File: src/rtl/mem_bus_arbiter_if.sv
// Unified memory bus between the two requesting masters, the arbiter and the memory slave.
// The slave modport is the arbiter's view; the master modport is the requesters' and memory's view.
interface mem_bus_arbiter_if #(
  parameter int unsigned ADDR_WIDTH = 32,
  parameter int unsigned DATA_WIDTH = 32
);
  logic                  m0_req;
  logic                  m0_wren;
  logic [ADDR_WIDTH-1:0] m0_addr;
  logic [DATA_WIDTH-1:0] m0_wdata;
  logic                  m0_ack;
  logic                  m0_err;
  logic                  m1_req;
  logic                  m1_wren;
  logic [ADDR_WIDTH-1:0] m1_addr;
  logic [DATA_WIDTH-1:0] m1_wdata;
  logic                  m1_ack;
  logic                  m1_err;
  logic [DATA_WIDTH-1:0] m_rdata;
  logic [ADDR_WIDTH-1:0] s_addr;
  logic [DATA_WIDTH-1:0] s_wdata;
  logic                  s_wren;
  logic                  s_rden;
  logic [DATA_WIDTH-1:0] s_rdata;
  logic                  s_ready;

  modport slave (
    input  m0_req, m0_wren, m0_addr, m0_wdata,
    input  m1_req, m1_wren, m1_addr, m1_wdata,
    input  s_rdata, s_ready,
    output m0_ack, m0_err, m1_ack, m1_err, m_rdata,
    output s_addr, s_wdata, s_wren, s_rden
  );

  modport master (
    output m0_req, m0_wren, m0_addr, m0_wdata,
    output m1_req, m1_wren, m1_addr, m1_wdata,
    output s_rdata, s_ready,
    input  m0_ack, m0_err, m1_ack, m1_err, m_rdata,
    input  s_addr, s_wdata, s_wren, s_rden
  );
endinterface

File: src/rtl/mem_bus_arbiter.sv
// Two-master round-robin arbiter for the single memory bus, with a bounded wait on the slave
// that completes with an error on timeout.
module mem_bus_arbiter #(
  parameter int unsigned ADDR_WIDTH     = 32,
  parameter int unsigned DATA_WIDTH     = 32,
  parameter int unsigned TIMEOUT_CYCLES = 255
) (
  input  logic                clk,
  input  logic                rst,
  mem_bus_arbiter_if.slave    bus,
  output logic [1:0]          arb_state,
  output logic                arb_owner
);

  localparam int unsigned CntW = $clog2(TIMEOUT_CYCLES + 1);
  localparam logic [CntW-1:0] CntLast = CntW'(TIMEOUT_CYCLES - 1);

  typedef enum logic [1:0] {
    StIdle = 2'd0,
    StBusy = 2'd1,
    StDone = 2'd2
  } state_e;

  state_e                state_q, state_d;
  logic                  owner_q, owner_d;
  logic                  last_q, last_d;
  logic [CntW-1:0]       cnt_q, cnt_d;
  logic [DATA_WIDTH-1:0] rdata_q, rdata_d;
  logic                  err_q, err_d;

  logic                  own_wren;
  logic [ADDR_WIDTH-1:0] own_addr;
  logic [DATA_WIDTH-1:0] own_wdata;
  logic                  busy, done;

  assign own_wren  = owner_q ? bus.m1_wren  : bus.m0_wren;
  assign own_addr  = owner_q ? bus.m1_addr  : bus.m0_addr;
  assign own_wdata = owner_q ? bus.m1_wdata : bus.m0_wdata;

  always_comb begin
    state_d = state_q;
    owner_d = owner_q;
    last_d  = last_q;
    cnt_d   = cnt_q;
    rdata_d = rdata_q;
    err_d   = err_q;
    case (state_q)
      StIdle: begin
        if (bus.m0_req || bus.m1_req) begin
          // On a tie the master that did not win last time gets the bus.
          owner_d = (bus.m0_req && bus.m1_req) ? ~last_q : bus.m1_req;
          last_d  = owner_d;
          cnt_d   = '0;
          state_d = StBusy;
        end
      end
      StBusy: begin
        if (bus.s_ready) begin
          if (!own_wren) rdata_d = bus.s_rdata;
          err_d   = 1'b0;
          state_d = StDone;
        end else if (cnt_q == CntLast) begin
          rdata_d = '0;
          err_d   = 1'b1;
          state_d = StDone;
        end else begin
          cnt_d = cnt_q + 1'b1;
        end
      end
      StDone:  state_d = StIdle;
      default: state_d = StIdle;
    endcase
  end

  always_ff @(posedge clk) begin
    if (!rst) begin
      state_q <= StIdle;
      owner_q <= 1'b0;
      last_q  <= 1'b1;
      cnt_q   <= '0;
      rdata_q <= '0;
      err_q   <= 1'b0;
    end else begin
      state_q <= state_d;
      owner_q <= owner_d;
      last_q  <= last_d;
      cnt_q   <= cnt_d;
      rdata_q <= rdata_d;
      err_q   <= err_d;
    end
  end

  assign busy = (state_q == StBusy);
  assign done = (state_q == StDone);

  // Slave side is driven only while a transfer is in flight.
  assign bus.s_wren  = busy & own_wren;
  assign bus.s_rden  = busy & ~own_wren;
  assign bus.s_addr  = busy ? own_addr : '0;
  assign bus.s_wdata = busy ? own_wdata : '0;

  assign bus.m0_ack  = done & ~owner_q;
  assign bus.m1_ack  = done & owner_q;
  assign bus.m0_err  = done & ~owner_q & err_q;
  assign bus.m1_err  = done & owner_q & err_q;
  assign bus.m_rdata = done ? rdata_q : '0;

  assign arb_state = state_q;
  assign arb_owner = owner_q;

endmodule

File: src/flat_wrapper.sv
// flat-port wrapper written by rule: the top's interface ports become plain ports
module mem_bus_arbiter_flat 
#(
  parameter int unsigned ADDR_WIDTH     = 32,
  parameter int unsigned DATA_WIDTH     = 32,
  parameter int unsigned TIMEOUT_CYCLES = 255
)
  (clk, rst, arb_state, arb_owner, bus_m0_req, bus_m0_wren, bus_m0_addr, bus_m0_wdata, bus_m1_req, bus_m1_wren, bus_m1_addr, bus_m1_wdata, bus_s_rdata, bus_s_ready, bus_m0_ack, bus_m0_err, bus_m1_ack, bus_m1_err, bus_m_rdata, bus_s_addr, bus_s_wdata, bus_s_wren, bus_s_rden);
  mem_bus_arbiter_if #(.ADDR_WIDTH(ADDR_WIDTH), .DATA_WIDTH(DATA_WIDTH)) bus_i ();
  input  logic clk;
  input  logic rst;
  output logic [1:0] arb_state;
  output logic arb_owner;
  input wire logic [$bits(bus_i.m0_req)-1:0] bus_m0_req;
  input wire logic [$bits(bus_i.m0_wren)-1:0] bus_m0_wren;
  input wire logic [$bits(bus_i.m0_addr)-1:0] bus_m0_addr;
  input wire logic [$bits(bus_i.m0_wdata)-1:0] bus_m0_wdata;
  input wire logic [$bits(bus_i.m1_req)-1:0] bus_m1_req;
  input wire logic [$bits(bus_i.m1_wren)-1:0] bus_m1_wren;
  input wire logic [$bits(bus_i.m1_addr)-1:0] bus_m1_addr;
  input wire logic [$bits(bus_i.m1_wdata)-1:0] bus_m1_wdata;
  input wire logic [$bits(bus_i.s_rdata)-1:0] bus_s_rdata;
  input wire logic [$bits(bus_i.s_ready)-1:0] bus_s_ready;
  output wire logic [$bits(bus_i.m0_ack)-1:0] bus_m0_ack;
  output wire logic [$bits(bus_i.m0_err)-1:0] bus_m0_err;
  output wire logic [$bits(bus_i.m1_ack)-1:0] bus_m1_ack;
  output wire logic [$bits(bus_i.m1_err)-1:0] bus_m1_err;
  output wire logic [$bits(bus_i.m_rdata)-1:0] bus_m_rdata;
  output wire logic [$bits(bus_i.s_addr)-1:0] bus_s_addr;
  output wire logic [$bits(bus_i.s_wdata)-1:0] bus_s_wdata;
  output wire logic [$bits(bus_i.s_wren)-1:0] bus_s_wren;
  output wire logic [$bits(bus_i.s_rden)-1:0] bus_s_rden;
  assign bus_i.m0_req = bus_m0_req;
  assign bus_i.m0_wren = bus_m0_wren;
  assign bus_i.m0_addr = bus_m0_addr;
  assign bus_i.m0_wdata = bus_m0_wdata;
  assign bus_i.m1_req = bus_m1_req;
  assign bus_i.m1_wren = bus_m1_wren;
  assign bus_i.m1_addr = bus_m1_addr;
  assign bus_i.m1_wdata = bus_m1_wdata;
  assign bus_i.s_rdata = bus_s_rdata;
  assign bus_i.s_ready = bus_s_ready;
  assign bus_m0_ack = bus_i.m0_ack;
  assign bus_m0_err = bus_i.m0_err;
  assign bus_m1_ack = bus_i.m1_ack;
  assign bus_m1_err = bus_i.m1_err;
  assign bus_m_rdata = bus_i.m_rdata;
  assign bus_s_addr = bus_i.s_addr;
  assign bus_s_wdata = bus_i.s_wdata;
  assign bus_s_wren = bus_i.s_wren;
  assign bus_s_rden = bus_i.s_rden;
  mem_bus_arbiter #(.ADDR_WIDTH(ADDR_WIDTH), .DATA_WIDTH(DATA_WIDTH), .TIMEOUT_CYCLES(TIMEOUT_CYCLES)) u_core (.clk(clk), .rst(rst), .bus(bus_i), .arb_state(arb_state), .arb_owner(arb_owner));
endmodule
File: config.mk
export PLATFORM = ihp-sg13g2
export DESIGN_NAME = mem_bus_arbiter_flat
export DESIGN_NICKNAME = d
export VERILOG_FILES = /design/src/rtl/mem_bus_arbiter_if.sv /design/src/rtl/mem_bus_arbiter.sv /design/src/flat_wrapper.sv
export SDC_FILE = /design/constraint.sdc
export NUM_CORES = 1
export LEC_CHECK = 0
export BUFFER_PORTS_ARGS = -buffer_cell sg13g2_buf_2
export CAP_MARGIN = 0
export CORE_MARGIN = 25
export CORE_UTILIZATION = 49
export DETAILED_ROUTE_END_ITERATION = 16
export PLACE_DENSITY_LB_ADDON = 0.2
export SKIP_CTS_REPAIR_TIMING = 1
export SLEW_MARGIN = 20
export SYNTH_ARGS = -nofsm -noshare
export SYNTH_HDL_FRONTEND = slang
export SYNTH_SLANG_ARGS = --single-unit
File: constraint.sdc
create_clock -name clk -period 2.2 [get_ports clk]
set_input_delay 0.11 -clock clk [delete_from_list [all_inputs] [get_ports clk]]
set_output_delay 0.11 -clock clk [all_outputs]
set_load 0.01 [all_outputs]
File: ihp-sg13g2_excerpts/config.mk
# From ihp-sg13g2/config.mk (excerpt)
# The design's config.mk overrides what is set with ?=.
export DONT_USE_CELLS += \
sg13g2_lgcp_1 \
sg13g2_sighold \
sg13g2_slgcp_1 \
sg13g2_dfrbp_2
export MIN_ROUTING_LAYER    ?= Metal2
export MAX_ROUTING_LAYER    ?= Metal5
File: ihp-sg13g2_excerpts/tech.lef
# From ihp-sg13g2/lef/sg13g2_tech.lef (excerpt)
LAYER Metal2
  TYPE ROUTING ;
  DIRECTION VERTICAL ;
  PITCH 0.48 ;
  WIDTH 0.20 ;
END Metal2
LAYER Metal3
  TYPE ROUTING ;
  DIRECTION HORIZONTAL ;
  PITCH 0.42 ;
  WIDTH 0.20 ;
END Metal3
LAYER Metal4
  TYPE ROUTING ;
  DIRECTION VERTICAL ;
  PITCH 0.48 ;
  WIDTH 0.20 ;
END Metal4
LAYER Metal5
  TYPE ROUTING ;
  DIRECTION HORIZONTAL ;
  PITCH 0.42 ;
  WIDTH 0.20 ;
END Metal5
# From ihp-sg13g2/lef/sg13g2_stdcell.lef (excerpt)
SITE CoreSite
  CLASS CORE ;
  SIZE 0.48 BY 3.78 ;
END CoreSite
File: ihp-sg13g2_excerpts/setRC.tcl
# From ihp-sg13g2/setRC.tcl (excerpt)
# kohm/um and pF/um, for estimates until the routed wires are extracted.
set_layer_rc -layer Metal2 -resistance 2.53519E-03 -capacitance 1.69121E-04
set_layer_rc -layer Metal3 -resistance 1.54329E-03 -capacitance 1.82832E-04
set_layer_rc -layer Metal4 -resistance 6.31424E-04 -capacitance 1.66454E-04
set_layer_rc -layer Metal5 -resistance 6.84051E-04 -capacitance 8.57431E-05
set_wire_rc -signal -resistance 2.07259E-03 -capacitance 1.73072E-04
set_wire_rc -clock -resistance 2.48603E-03 -capacitance 1.44812E-04
File: ihp-sg13g2_excerpts/cells.lib
/* An excerpt, not the whole library; the values are those that the flow read. Cells: for some kinds
   of gate, the type with the most instances after synthesis of run 1. It also covers part of the
   worst setup path after layout of run 1. Some of that path's arcs have their delay table, with
   only the index points near the path's slews and loads. Other cells, attributes and tables are
   omitted. */
/* ihp-sg13g2/lib/sg13g2_stdcell_typ_1p20V_25C.lib */
library (sg13g2_stdcell_typ_1p20V_25C) {
  delay_model : table_lookup;
  capacitive_load_unit (1,pf);
  leakage_power_unit : "1pW";
  time_unit : "1ns";
  voltage_unit : "1V";
  nom_temperature : 25;
  nom_voltage : 1.2;
  operating_conditions (sg13g2_stdcell_typ_1p20V_25C) {
    process : 1;
    temperature : 25;
    voltage : 1.2;
  }
  lu_table_template (TIMING_DELAY_7x7ds1) {
    variable_1 : input_net_transition;
    variable_2 : total_output_net_capacitance;
  }
  cell (sg13g2_a21oi_1) {
    area : 9.072;
    cell_leakage_power : 114.477;
    pin (Y) {
      direction : "output";
      function : "!((A1*A2)+B1)";
      timing () {
        related_pin : "A1";
        timing_sense : negative_unate;
        timing_type : combinational;
        cell_rise (TIMING_DELAY_7x7ds1) {
          index_1 ("0.0186, 0.0966, 0.174");
          index_2 ("0.001, 0.0234");
          values ( \
            "0.0469102, 0.178703", \
            "0.0726478, 0.211162", \
            "0.0867366, 0.238452" \
          );
        }
      }
    }
    pin (A1) {
      direction : "input";
      capacitance : 0.00301392;
    }
    pin (A2) {
      direction : "input";
      capacitance : 0.00304949;
    }
    pin (B1) {
      direction : "input";
      capacitance : 0.00287829;
    }
  }
  cell (sg13g2_and2_1) {
    area : 9.072;
    cell_leakage_power : 137.61;
    pin (X) {
      direction : "output";
      function : "(A*B)";
    }
    pin (A) {
      direction : "input";
      capacitance : 0.00254256;
    }
    pin (B) {
      direction : "input";
      capacitance : 0.00253612;
    }
  }
  cell (sg13g2_buf_1) {
    area : 7.2576;
    pin (X) {
      direction : "output";
      function : "A";
      timing () {
        related_pin : "A";
        timing_sense : positive_unate;
        timing_type : combinational;
        cell_rise (TIMING_DELAY_7x7ds1) {
          index_1 ("0.0186, 0.0966, 0.174");
          index_2 ("0.001, 0.0234, 0.039");
          values ( \
            "0.0497009, 0.115315, 0.158891", \
            "0.0829743, 0.149228, 0.192875", \
            "0.103788, 0.170779, 0.214343" \
          );
        }
      }
    }
    pin (A) {
      direction : "input";
      capacitance : 0.00226339;
    }
  }
  cell (sg13g2_dfrbpq_1) {
    area : 48.9888;
    cell_leakage_power : 510.516;
    pin (Q) {
      direction : "output";
      function : "IQ";
      timing () {
        related_pin : "CLK";
        timing_sense : non_unate;
        timing_type : rising_edge;
        cell_rise (TIMING_DELAY_7x7ds1) {
          index_1 ("0.0186, 0.0966");
          index_2 ("0.0234, 0.039, 0.0648");
          values ( \
            "0.221556, 0.264872, 0.336742", \
            "0.259702, 0.303134, 0.374646" \
          );
        }
      }
    }
    pin (CLK) {
      direction : "input";
      capacitance : 0.00276968;
    }
    pin (D) {
      direction : "input";
      capacitance : 0.00141962;
    }
    pin (RESET_B) {
      direction : "input";
      capacitance : 0.00508666;
    }
    ff (IQ,IQN) {
      clear : "RESET_B'";
      clocked_on : "CLK";
      next_state : "D";
    }
  }
  cell (sg13g2_nand2_1) {
    area : 7.2576;
    cell_leakage_power : 81.2456;
    pin (Y) {
      direction : "output";
      function : "!(A*B)";
      timing () {
        related_pin : "A";
        timing_sense : negative_unate;
        timing_type : combinational;
        cell_fall (TIMING_DELAY_7x7ds1) {
          index_1 ("0.0966, 0.174, 0.3294");
          index_2 ("0.001, 0.0234");
          values ( \
            "0.0529312, 0.165599", \
            "0.0657727, 0.201198", \
            "0.083334, 0.257155" \
          );
        }
      }
    }
    pin (A) {
      direction : "input";
      capacitance : 0.00288593;
    }
    pin (B) {
      direction : "input";
      capacitance : 0.00297812;
    }
  }
  cell (sg13g2_o21ai_1) {
    area : 9.072;
    cell_leakage_power : 126.64;
    pin (Y) {
      direction : "output";
      function : "!((A1+A2)*B1)";
    }
    pin (A1) {
      direction : "input";
      capacitance : 0.00337155;
    }
    pin (A2) {
      direction : "input";
      capacitance : 0.0033406;
    }
    pin (B1) {
      direction : "input";
      capacitance : 0.00320963;
    }
  }
}
Use of the excerpt's cells after synthesis of run 1.
Instances and area: nand2_1 (count 109, area of all instances 791.1 µm²); and2_1 (count 68, area of all instances 616.9 µm²); o21ai_1 (count 67, area of all instances 607.8 µm²); a21oi_1 (count 66, area of all instances 598.8 µm²); dfrbpq_1 (count 45, area of all instances 2204.5 µm²); buf_1 (count 44, area of all instances 319.3 µm²); types not in the excerpt (24) (count 159, area of all instances 1674.7 µm²); total (count 558, area of all instances 6813.0 µm²).

Slew, load and delay along the final worst setup path of run 1. Loads are pin plus wire capacitance. Wire resistance can move a delay away from a plain table lookup.

Kind: register to output. Clock arrival at the launching flip-flop: 0.2303 ns.

Arc by arc: dfrbpq_1 (arc CLK -> Q, edges rise -> rise, wire delay to the input 0.0000 ns, input slew 0.0491 ns, output load 0.0254 pF, arc delay 0.2418 ns); buf_1 (arc A -> X, edges rise -> rise, wire delay to the input 0.0002 ns, input slew 0.1089 ns, output load 0.0275 pF, arc delay 0.1640 ns); buf_1 (arc A -> X, edges rise -> rise, wire delay to the input 0.0001 ns, input slew 0.1183 ns, output load 0.0267 pF, arc delay 0.1642 ns); buf_1 (arc A -> X, edges rise -> rise, wire delay to the input 0.0004 ns, input slew 0.1150 ns, output load 0.0291 pF, arc delay 0.1700 ns); buf_1 (arc A -> X, edges rise -> rise, wire delay to the input 0.0005 ns, input slew 0.1248 ns, output load 0.0223 pF, arc delay 0.1537 ns); buf_1 (arc A -> X, edges rise -> rise, wire delay to the input 0.0001 ns, input slew 0.0987 ns, output load 0.0158 pF, arc delay 0.1274 ns); buf_1 (arc A -> X, edges rise -> rise, wire delay to the input 0.0001 ns, input slew 0.0735 ns, output load 0.0282 pF, arc delay 0.1525 ns); nand2_1 (arc A -> Y, edges rise -> fall, wire delay to the input 0.0002 ns, input slew 0.1210 ns, output load 0.0060 pF, arc delay 0.0835 ns); a21oi_1 (arc A1 -> Y, edges fall -> rise, wire delay to the input 0.0000 ns, input slew 0.0611 ns, output load 0.0084 pF, arc delay 0.1056 ns); buf_2 (arc A -> X, edges rise -> rise, wire delay to the input 0.0002 ns, input slew 0.1043 ns, output load 0.0141 pF, arc delay 0.1162 ns).

Arrival: 1.7112 ns. Required time: 2.0900 ns. Path slack: 0.3788 ns.

==> metrics list, run 1 <==
- Tap insertion was completed with 0 tapcells.
- For this design, the sink count on the clock tree is 45.
- Routability-driven placement finished with a final weighted congestion of 0.730.
- Cell area power density: 208 mW/mm2
* Clock buffers created by TritonCTS: 9
* Crit. End Element: primary output
- VDD sags by at most 2.80 mV.
- Placement row count: 30
- Post-synthesis average cell area: 12.2 um2
- Detailed routing placed a total of 650 um of wire on Metal4.
- Of the available clock period, the critical path in the final layout requires 0.828.
* Routed wl Metal3: 12.5 mm
- I/O pin count: 272
* Pins over their fanout limit: 0
- STA classifies the critical path startpoint as a flip-flop.
- For this run, the number of Yosys warnings is 1.
- Die width: 168 um
- In the synthesized netlist the dominant register cell turns out to be sg13g2_dfrbpq_1.
- The floorplan step defined a die boundary enclosing 0.0282 mm2.
* Worst-case headroom to the max-slew limit: 0.882
- After detailed routing, the number of vias per cell comes to 5.46.
* Gate count after technology mapping: 558
* Layout Nets: 1065
* Setup TNS Final: 0 ns
- Buffer depth of the longest clock path: 2
- Of the post-synthesis cell area, the dominant cell type holds 0.324.
- Vias: 4913
* Clock Root Buffer: sg13g2_buf_4
- Critical path required time: 2.09 ns
- The first global-routing pass estimated 35.8 mm of wire.
- From bottom edge to top edge, the die measures 168 um.
* Worst-skew pair later-pin latency: 0.23 ns
* Total Routed Length: 25.0 mm
- The mapped netlist covers 0.00681 mm2.
* Share of cells above drive strength 1: 0.315
- The number of antenna diodes in the final layout is 0.
- Hold Path Cell Cnt: 2
- Summed over all instances, the cell type with the most area after synthesis is sg13g2_dfrbpq_1.
* Highest net fanout along the worst path: 8
- CTS built an H-tree with a depth of 3.
- Number of antenna-violating nets in the routed design: 0
- Yosys instantiated no cell more often than sg13g2_nand2_1.
- Syn-to-layout area delta: 43.6%
- The first routing iteration left 322 violations.
* GRT Residual Overflow: 0
* Setup Skew: 0.00620 ns
- Critical path class: reg2out
* Sequential area share after synthesis: 0.324
- Placed wire-length estimate after detailed placement: 22.1 mm
* Hold violation total from the final report: 0
- The run finished with clean final reports.
- For this block, wires on Metal2 add up to 11.9 mm.
* Routed wire length per instance: 27.9 um
- Drt pass-1 iters: 6
* Effective utilization at floorplan: 0.513
- Entering global routing, the biggest net connects 9 pins.
- The number of placed instances, taps included, is 887.
- Max-cap violations: 0
* Unique cell type count in the Yosys netlist: 30
- After synthesis the netlist holds a flip-flop and latch count of 45.
- The count of pins over their slew limit is 0.
* Clock period minus final worst setup slack: 1.82 ns
- In this run the tool buffered the top-level ports with 271 buffer cells.
- Leakage power of the design: 0.275 uW
- At the worst endpoint, the arrival time is 1.71 ns.
- Clock edge transition at the registers on the reported setup and hold paths: 0.05 ns
* Largest cells by area after synthesis: sg13g2_dfrbpq_1, sg13g2_nand2_1, sg13g2_and2_1
- Transition time of the tightest slew-check pin: 0.296 ns
- Measured in cells, the most critical reg-to-reg path has a length of 6.
- Initial antenna violation count: 0
* Max Clock Freq: 549 MHz
- All-Layer GR Usage: 0.114
- Setup repair after global routing left no endpoint under its margin.
- Commonest cells in the netlist: sg13g2_nand2_1, sg13g2_and2_1, sg13g2_o21ai_1, sg13g2_a21oi_1, sg13g2_nand2b_1
- # DRC: 0
- Vias in the first global route: 4778
* Final setup violating endpoints: 0
- Placeable core region: 0.0133 mm2
- In this run the worst hold path is classified as in2reg.
* TritonCTS clock tree: done
* Post-route non-filler standard cell count: 899
-- placed cells by master, fill, tap and decap left out, types with 4 or more instances in the layout --
cell and n:
sg13g2_dfrbpq_1 45, sg13g2_buf_2 271, sg13g2_buf_4 9, sg13g2_inv_1 8, sg13g2_nand2_1 109, sg13g2_nor2_1 13
sg13g2_and2_1 68, sg13g2_buf_1 65, sg13g2_o21ai_1 67, sg13g2_nand3_1 5, sg13g2_a21oi_1 66, sg13g2_nand2b_1 65
sg13g2_tiehi 45, sg13g2_a21o_1 33, sg13g2_xnor2_1 4
-- routing by layer --
metal	GRT usage	part of all wire	up-vias
Metal1	-	-	2512
Metal2	0.268	0.47	2258
Metal3	0.197	0.50	141
Metal4	0	0.026	2
Metal5	0	0.00060	-
-- per-stage QoR --
stage | worst slack (ns) | hold slack, ns | area (um2) | power (uW) | utilization
6_report | 0.379 | 0.0639 | 9780 | 2030 | 0.737
5_1_grt | 0.211 | 0.0328 | 9780 | 2130 | 0.737
4_1_cts | 0.408 | 0.0520 | 9780 | 2030 | 0.737
3_5_place_dp | 0.679 | 0.299 | 9640 | 1700 | 0.726
3_3_place_gp | 0.771 | 0.297 | 9640 | 1680 | 0.726
2_1_floorplan | 1.03 | 0.234 | 7130 | 1450 | -
-- flip-flops by register name, indices dropped and copies added (netlist names) --
| register | count |
|---|---|
| u_core.err_q | 1 |
| u_core.last_q | 1 |
| u_core.arb_owner | 1 |
| u_core.arb_state | 2 |
| u_core.rdata_q | 32 |
| u_core.cnt_q | 8 |
-- final cells by class --
type	count	area, um2
timing repair buffer	336	2930
multi-input combinational	456	4150
clock buffer	9	131
inverter	5	27.2
fill	691	3500
tie	45	327
sequential	45	2200
clock inverter	3	16.3
-- power breakdown --
part	internal [uW]	switching, uW
registers	1170	17.8
logic	237	274
clock network	154	179
-- final timing paths --
check | start | to | slack, ns
min reg2reg | u_core.cnt_q[6] | u_core.cnt_q[6] | 0.33
max | u_core.arb_owner | bus_s_addr[1] | 0.38
max reg2reg | u_core.cnt_q[2] | u_core.rdata_q[7] | 0.65
min | bus_s_rdata[30] | u_core.rdata_q[30] | 0.06
-- critical path, cell delays in order, from the launching register on --
cell	delay (ns)
sg13g2_dfrbpq_1	0.24
sg13g2_buf_1	0.16
sg13g2_buf_1	0.16
sg13g2_buf_1	0.17
sg13g2_buf_1	0.15
sg13g2_buf_1	0.13
sg13g2_buf_1	0.15
sg13g2_nand2_1	0.08
sg13g2_a21oi_1	0.11
sg13g2_buf_2	0.12
-- kinds of logic after synthesis --
group / after synthesis / share of synthesized area
muxes: 2 / 0.00533
other: 1 / 0.00107
buffers and inverters: 56 / 0.0666
DFF: 45 / 0.324
and+or+nand+nor: 280 / 0.348
xor gates and xnor gates: 5 / 0.0107
AOI/OAI and AO/OA: 169 / 0.244
(Power assumes the default switching activity.)
==> run 2: changes to the inputs <==
--- a/config.mk
+++ b/config.mk
@@ -8,7 +8,7 @@
 export BUFFER_PORTS_ARGS = -buffer_cell sg13g2_buf_2
 export CAP_MARGIN = 0
 export CORE_MARGIN = 25
-export CORE_UTILIZATION = 49
+export CORE_UTILIZATION = 46
 export DETAILED_ROUTE_END_ITERATION = 16
 export PLACE_DENSITY_LB_ADDON = 0.2
 export SKIP_CTS_REPAIR_TIMING = 1
==> constraint.sdc (replaced) <==
create_clock -name clk -period 1.7 [get_ports clk]
set_input_delay 0.085 -clock clk [delete_from_list [all_inputs] [get_ports clk]]
set_output_delay 0.085 -clock clk [all_outputs]
set_load 0.01 [all_outputs]
==> metrics list, run 2 (synthesis results as in run 1) <==
- The HPWL after detailed placement is 21.9 mm.
- In the final timing run, aggregate negative setup slack is 0 ns.
* Placeable core region: 0.0142 mm2
- Maximum VDD drop: 5.25 mV
- Cell area power density: 267 mW/mm2
* Buf+Inv Stages, Crit Path: 6
* Cells on worst reg2reg path: 5
- Filler cell count: 739
- Critical path required time: 1.62 ns
* Largest net degree at the start of global routing: 9
* Placement row count: 31
- Setup repair after global routing missed its margin: no
* Crit. End Element: primary output
- Post-route cell area: 0.0100 mm2
- Inserted Diodes: 0
- CP Launch Type: flip-flop
* Tapcell count: 0
- Counting the buffers created by CTS gives 9.
- After detailed routing, the number of remaining DRC violations is 0.
- In the global route stage, Metal2 resource usage came out at 0.248.
- For this design, the slowest cell found on the critical path is sg13g2_dfrbpq_2.
- The share of total power dissipated in sequential elements is 0.577.
- The register with the most flip-flops in the layout has 32 of them.
* Total Routed Length: 25.3 mm
- Vias in the first global route: 4810
* Most common library cell in the layout ignoring fill and taps: sg13g2_buf_2
- I/O pin count: 272
- Metal3 demand-to-capacity share in global routing: 0.191
- At the end of the flow the core is filled with cells to 0.706.
- Final slew viol count: 0
- Summing all placed instances gives a cell area of 0.00972 mm2.
* Max-cap violations: 0
- Critical path depth: 8
- The H-tree was split into 3 levels.
* Clock Root Buffer: sg13g2_buf_4
- Routed wire length per instance: 27.7 um
* Die Y-Extent: 172 um
- The floorplan step defined a die boundary enclosing 0.0295 mm2.
- Clock share of power: 0.168
- All-Layer GR Usage: 0.109
- Drt pass-1 iters: 5
* Number of antenna-violating nets in the routed design: 0
- Final weighted congestion of routability-driven global placement: 0.731
- TritonCTS built the clock tree.
- The total overflow left after global routing is 0.
- The initial antenna violation count is 0.
- Clock-pin slew was measured on the worst setup and hold paths at 0.05 ns.
- Share of cells above drive strength 1: 0.320
* Critical path class: reg2out
* Outcome: finished clean
* Effective utilization at floorplan: 0.481
* Final setup violating endpoints: 0
* Wire length of the first global-routing pass: 35.4 mm
* Final worst path period share: 0.875
- Internal power: 2040 uW
- In this run the worst path has a maximum fanout of 7.
- Clock period minus final worst setup slack: 1.49 ns
- The top cell types in the final layout, fill and taps aside, are sg13g2_buf_2, sg13g2_nand2_1, sg13g2_and2_1.
* Buffer depth of the longest clock path: 2
- Dividing the detail-routed via count by the number of cells gives 5.29.
- Walking the worst path, the cells encountered are buf_2 -> buf_1 -> buf_2 -> buf_1 -> buf_1 -> nand2_1 -> a21oi_1 -> buf_2.
- Syn-to-layout area delta: 46.9%
* Number of buffers inserted by port buffering: 271
- Switching Fraction: 0.235
- The share of total power dissipated in combinational logic is 0.256.
* Switch Pwr: 629 uW
- At the later pin of the worst-skew pair, clock insertion delay measures 0.24 ns.
- Clock sink count: 45
- Setup Skew: 0.00604 ns
* Worst-case headroom to the max-slew limit: 0.881
- At the end of the flow, the number of nets in the layout was 1079.
* Top Usage Layer GRT: Metal2
* Leakage power of the design: 0.321 uW
- The number of max-fanout violations in the final report was 0.
- Most flops, register: u_core.rdata_q
- For the pin with the worst max-slew slack, the measured transition is 0.297 ns.
- Kind of cell with the highest combined delay on the critical path: buffers and inverters
* Delay of the slowest cell on the worst path: 0.22 ns
- At the worst endpoint, the arrival time is 1.40 ns.
- Hold Path Cell Cnt: 2
* Die width: 172 um
- First-iteration detailed-routing DRC count: 362
- The path class of the tightest hold or removal check is in2reg.
- Detailed routing inserted a total of 4832 vias.
- Static timing analysis puts the maximum clock frequency at 672 MHz.
- In the global route stage, Metal4 resource usage came out at 0.00310.
* Hold violation total from the final report: 0
[run 2: cell types whose count changed in the layout (fill, tap and decap cells not counted), sizes merged]
cell / change
buf: +6
dlygate4sd3: +8
[run 2: layer usage]
metal | wire length, um | vias up
Metal1 | - | 2537
Metal2 | 11500 | 2181
Metal3 | 13200 | 110
Metal4 | 597 | 4
Metal5 | 10 | -
[run 2: area by class of cell]
class / count / area [um2] / share of cell area
timing repair buffer: 350 / 3150 / 0.314
clock buffer: 9 / 131 / 0.0131
inverter: 5 / 27.2 / 0.00272
tie: 45 / 327 / 0.0326
multi-input combinational: 456 / 4150 / 0.415
sequential: 45 / 2210 / 0.220
clock inverter: 3 / 16.3 / 0.00163
[run 2: through the flow]
stage	total power, uW	std cells	hold slack [ns]	setup WS, ns
after CTS	2660	905	0.0121	0.0803
final	2670	913	0.0285	0.212
after global routing	2790	913	0.000744	0.0601
after detailed placement	2220	893	0.274	0.345
after global placement	2200	893	0.273	0.395
after floorplan	1880	602	0.209	0.529
[run 2: worst register-to-register path: cells and delay by family (launching register included)]
family,cells,stage delay [ns]
DFF,1,0.23
AOI/OAI and AO/OA,2,0.23
buffers and inverters,1,0.25
and+or+nand+nor,2,0.56
[run 2: worst paths after layout]
path / slack, ns / startpoint / to
setup / recovery: 0.21 / u_core.arb_owner / bus_s_wdata[26]
hold reg to reg: 0.34 / u_core.cnt_q[6] / u_core.cnt_q[6]
setup reg to reg: 0.33 / u_core.cnt_q[2] / u_core.rdata_q[13]
hold / removal: 0.03 / bus_s_rdata[29] / u_core.rdata_q[29]
[run 2: power groups by stage]
stage | Combinational [uW] | Clock [uW] | Sequential, uW
floorplan | 331 | 0 | 1550
global placement | 639 | 0 | 1560
detailed placement | 657 | 0 | 1560
CTS | 661 | 459 | 1540
global route | 744 | 503 | 1540
finish | 683 | 448 | 1540
==> run 3: changes to the inputs <==
--- a/config.mk
+++ b/config.mk
@@ -6,11 +6,12 @@
 export NUM_CORES = 1
 export LEC_CHECK = 0
 export BUFFER_PORTS_ARGS = -buffer_cell sg13g2_buf_2
-export CAP_MARGIN = 0
+export CAP_MARGIN = 20
 export CORE_MARGIN = 25
 export CORE_UTILIZATION = 46
 export DETAILED_ROUTE_END_ITERATION = 16
-export PLACE_DENSITY_LB_ADDON = 0.2
+export PLACE_DENSITY = 0.94
+export SETUP_SLACK_MARGIN = 0.2
 export SKIP_CTS_REPAIR_TIMING = 1
 export SLEW_MARGIN = 20
 export SYNTH_ARGS = -nofsm -noshare
==> metrics list, run 3 (synthesis results as in run 1) <==
- Across the run, the number of max-cap violations was 0.
- Total Routed Length: 25.6 mm
- First-iteration detailed-routing DRC count: 428
* Most common library cell in the layout ignoring fill and taps: sg13g2_buf_2
- Initial antenna violation count: 0
* Slowest library cell on the worst path: sg13g2_dfrbpq_1
- Sink of the worst hold path: u_core.rdata_q[5]
* Highest net fanout along the worst path: 8
- Clock sink count: 45
- The run finished with clean final reports.
* Share of cells above drive strength 1: 0.328
* Metal4 wire len: 667 um
* Cell breakdown of the critical path: buf_1 -> buf_2 -> buf_1 -> buf_1 -> buf_2 -> nand2b_1 -> a21oi_1 -> buf_2
- u_core.rdata_q holds more flip-flops than any other register.
* Final worst path period share: 0.846
- Crit. End Element: primary output
- Entering global routing, the biggest net connects 9 pins.
- Before antenna repair, the detailed router went through 5 iterations.
- In this run the vertical extent of the chip is 172 um.
* Number of antenna-violating nets in the routed design: 0
* Final setup violating endpoints: 0
* Leakage power of the design: 0.326 uW
* Flip-flop count of the largest register after layout: 32
- The count of pins over their slew limit came to 0.
- In this run the horizontal extent of the chip is 172 um.
- Metal2 wire length: 10.9 mm
- Vias per cell: 5.25
- On the worst path, the slowest cell contributes a delay of 0.20 ns.
- In this run the number of H-tree levels came out at 3.
- Startpoint of the worst register-to-register path: u_core.arb_state[0]
- Placed wire-length estimate after detailed placement: 22.5 mm
- Buffers placed on the I/O ports in this run total 271.
* Cells on worst reg2reg path: 5
- Clock buffers created by TritonCTS: 9
- Class of the tightest hold or removal check: in2reg
- The initial utilization of the core area, before any placement, comes to 0.481.
- Pins over their fanout limit: 0
- After global routing the overflow that remains totals 0.
- For the worst-skew pair, the clock arrives at the later sink with an insertion delay of 0.23 ns.
- Hold Path Cell Cnt: 2
* Syn-to-layout area delta: 45.4%
* Wire length of the first global-routing pass: 35.3 mm
- The worst hold path begins at bus_s_rdata[5].
- The routed layout has 4769 vias.
* Maximum VDD drop: 6.02 mV
* # DRC: 0
- For the pin with the worst max-slew slack, the measured transition is 0.220 ns.
* Inserted Diodes: 0
- Tapcell count: 0
* CP Launch Type: flip-flop
* Setup repair after global routing missed its margin: yes
* Die area: 0.0295 mm2
- TritonCTS clock tree: done
* Setup TNS Final: 0 ns
- Routed wire length per instance: 28.2 um
- The congestion estimate from routability-driven global placement came to 0.774.
- Critical path required time: 1.62 ns
- The worst setup path is of the reg2out kind.
- Highest layer used for signal routing: Metal5
* Worst-case headroom to the max-slew limit: 0.912
- In this run the deepest clock path goes through 2 buffers.
- Vias in the first global route: 4563
- Timing would allow up to 695 MHz.
- Layout Nets: 1075
- Reg2reg setup slack: 0.40 ns
- The final count of hold timing violations was 0.
* I/O pin count: 272
- Between clock sinks in the finished design, the worst skew comes to 0.00653 ns.
- Placement row count: 31
- In this run the critical register-to-register path is captured at u_core.rdata_q[8].
- The clock period could shrink to 1.44 ns.
- In this run the clock root is driven by a sg13g2_buf_4.
- Leading cell types in the layout, fill and taps excluded: sg13g2_buf_2, sg13g2_nand2_1, sg13g2_and2_1
- Clock edge transition at the registers on the reported setup and hold paths: 0.05 ns
- Dividing total power by cell area gives a power density of 267 mW/mm2.
* Data arrival time at the worst-slack endpoint: 1.35 ns
- All-Layer GR Usage: 0.110
- Routed wl Metal3: 14.0 mm
* Post-route non-filler standard cell count: 909
- Placeable core region: 0.0142 mm2
- Placed Cells incl. Taps: 895
run 3: changes by cell type in the layout (fill, tap and decap cells not counted), sizes merged:
cell	before	now
buf	351	355
dlygate4sd3	8	0
run 3: metal layers:
metal | vias up | GRT usage
Metal1 | 2535 | -
Metal2 | 2097 | 0.236
Metal3 | 133 | 0.205
Metal4 | 4 | 0.00232
Metal5 | - | 0
run 3: layout make-up:
class                           count  area, um2
Inverter                            5       27.2
Clock inverter                      3       16.3
Multi-Input combinational cell    456       4150
Clock buffer                        9        131
Sequential cell                    45       2200
Timing Repair Buffer              346       3050
Tie cell                           45        327
Fill cell                         750       4270
run 3: worst max-delay path by stage:
stage	from	end	cells after the start
after global routing	u_core.arb_owner	bus_s_addr[10]	8
final	u_core.arb_owner	bus_s_addr[10]	8
after CTS	u_core.arb_owner	bus_s_addr[10]	8
after detailed placement	u_core.cnt_q[3]	u_core.rdata_q[9]	5
after global placement	u_core.cnt_q[2]	u_core.rdata_q[5]	5
after floorplan	u_core.cnt_q[3]	u_core.rdata_q[0]	5
run 3: report_power, final:
part / switching (uW) / total (uW) / internal (uW)
registers: 24.5 / 1540 / 1520
logic: 355 / 670 / 315
clock network: 231 / 431 / 200
run 3: metrics by stage:
| step | total power, uW | instance area (um2) | util | hold slack [ns] | setup WS [ns] |
|---|---|---|---|---|---|
| final | 2640 | 9900 | 0.699 | 0.0392 | 0.261 |
| after global routing | 2760 | 9900 | 0.699 | 0.00553 | 0.111 |
| after CTS | 2640 | 9870 | 0.696 | 0.0275 | 0.173 |
| after detailed placement | 2210 | 9720 | 0.686 | 0.273 | 0.303 |
| after global placement | 2200 | 9720 | 0.686 | 0.273 | 0.360 |
| after floorplan | 1880 | 7130 | - | 0.209 | 0.529 |
run 3: worst max-delay path: cells and delay by family (launching register included):
family,cells,cell delay (ns)
AOI/OAI and AO/OA,1,0.06
buffers and inverters,6,0.77
DFF,1,0.20
and+or+nand+nor,1,0.09
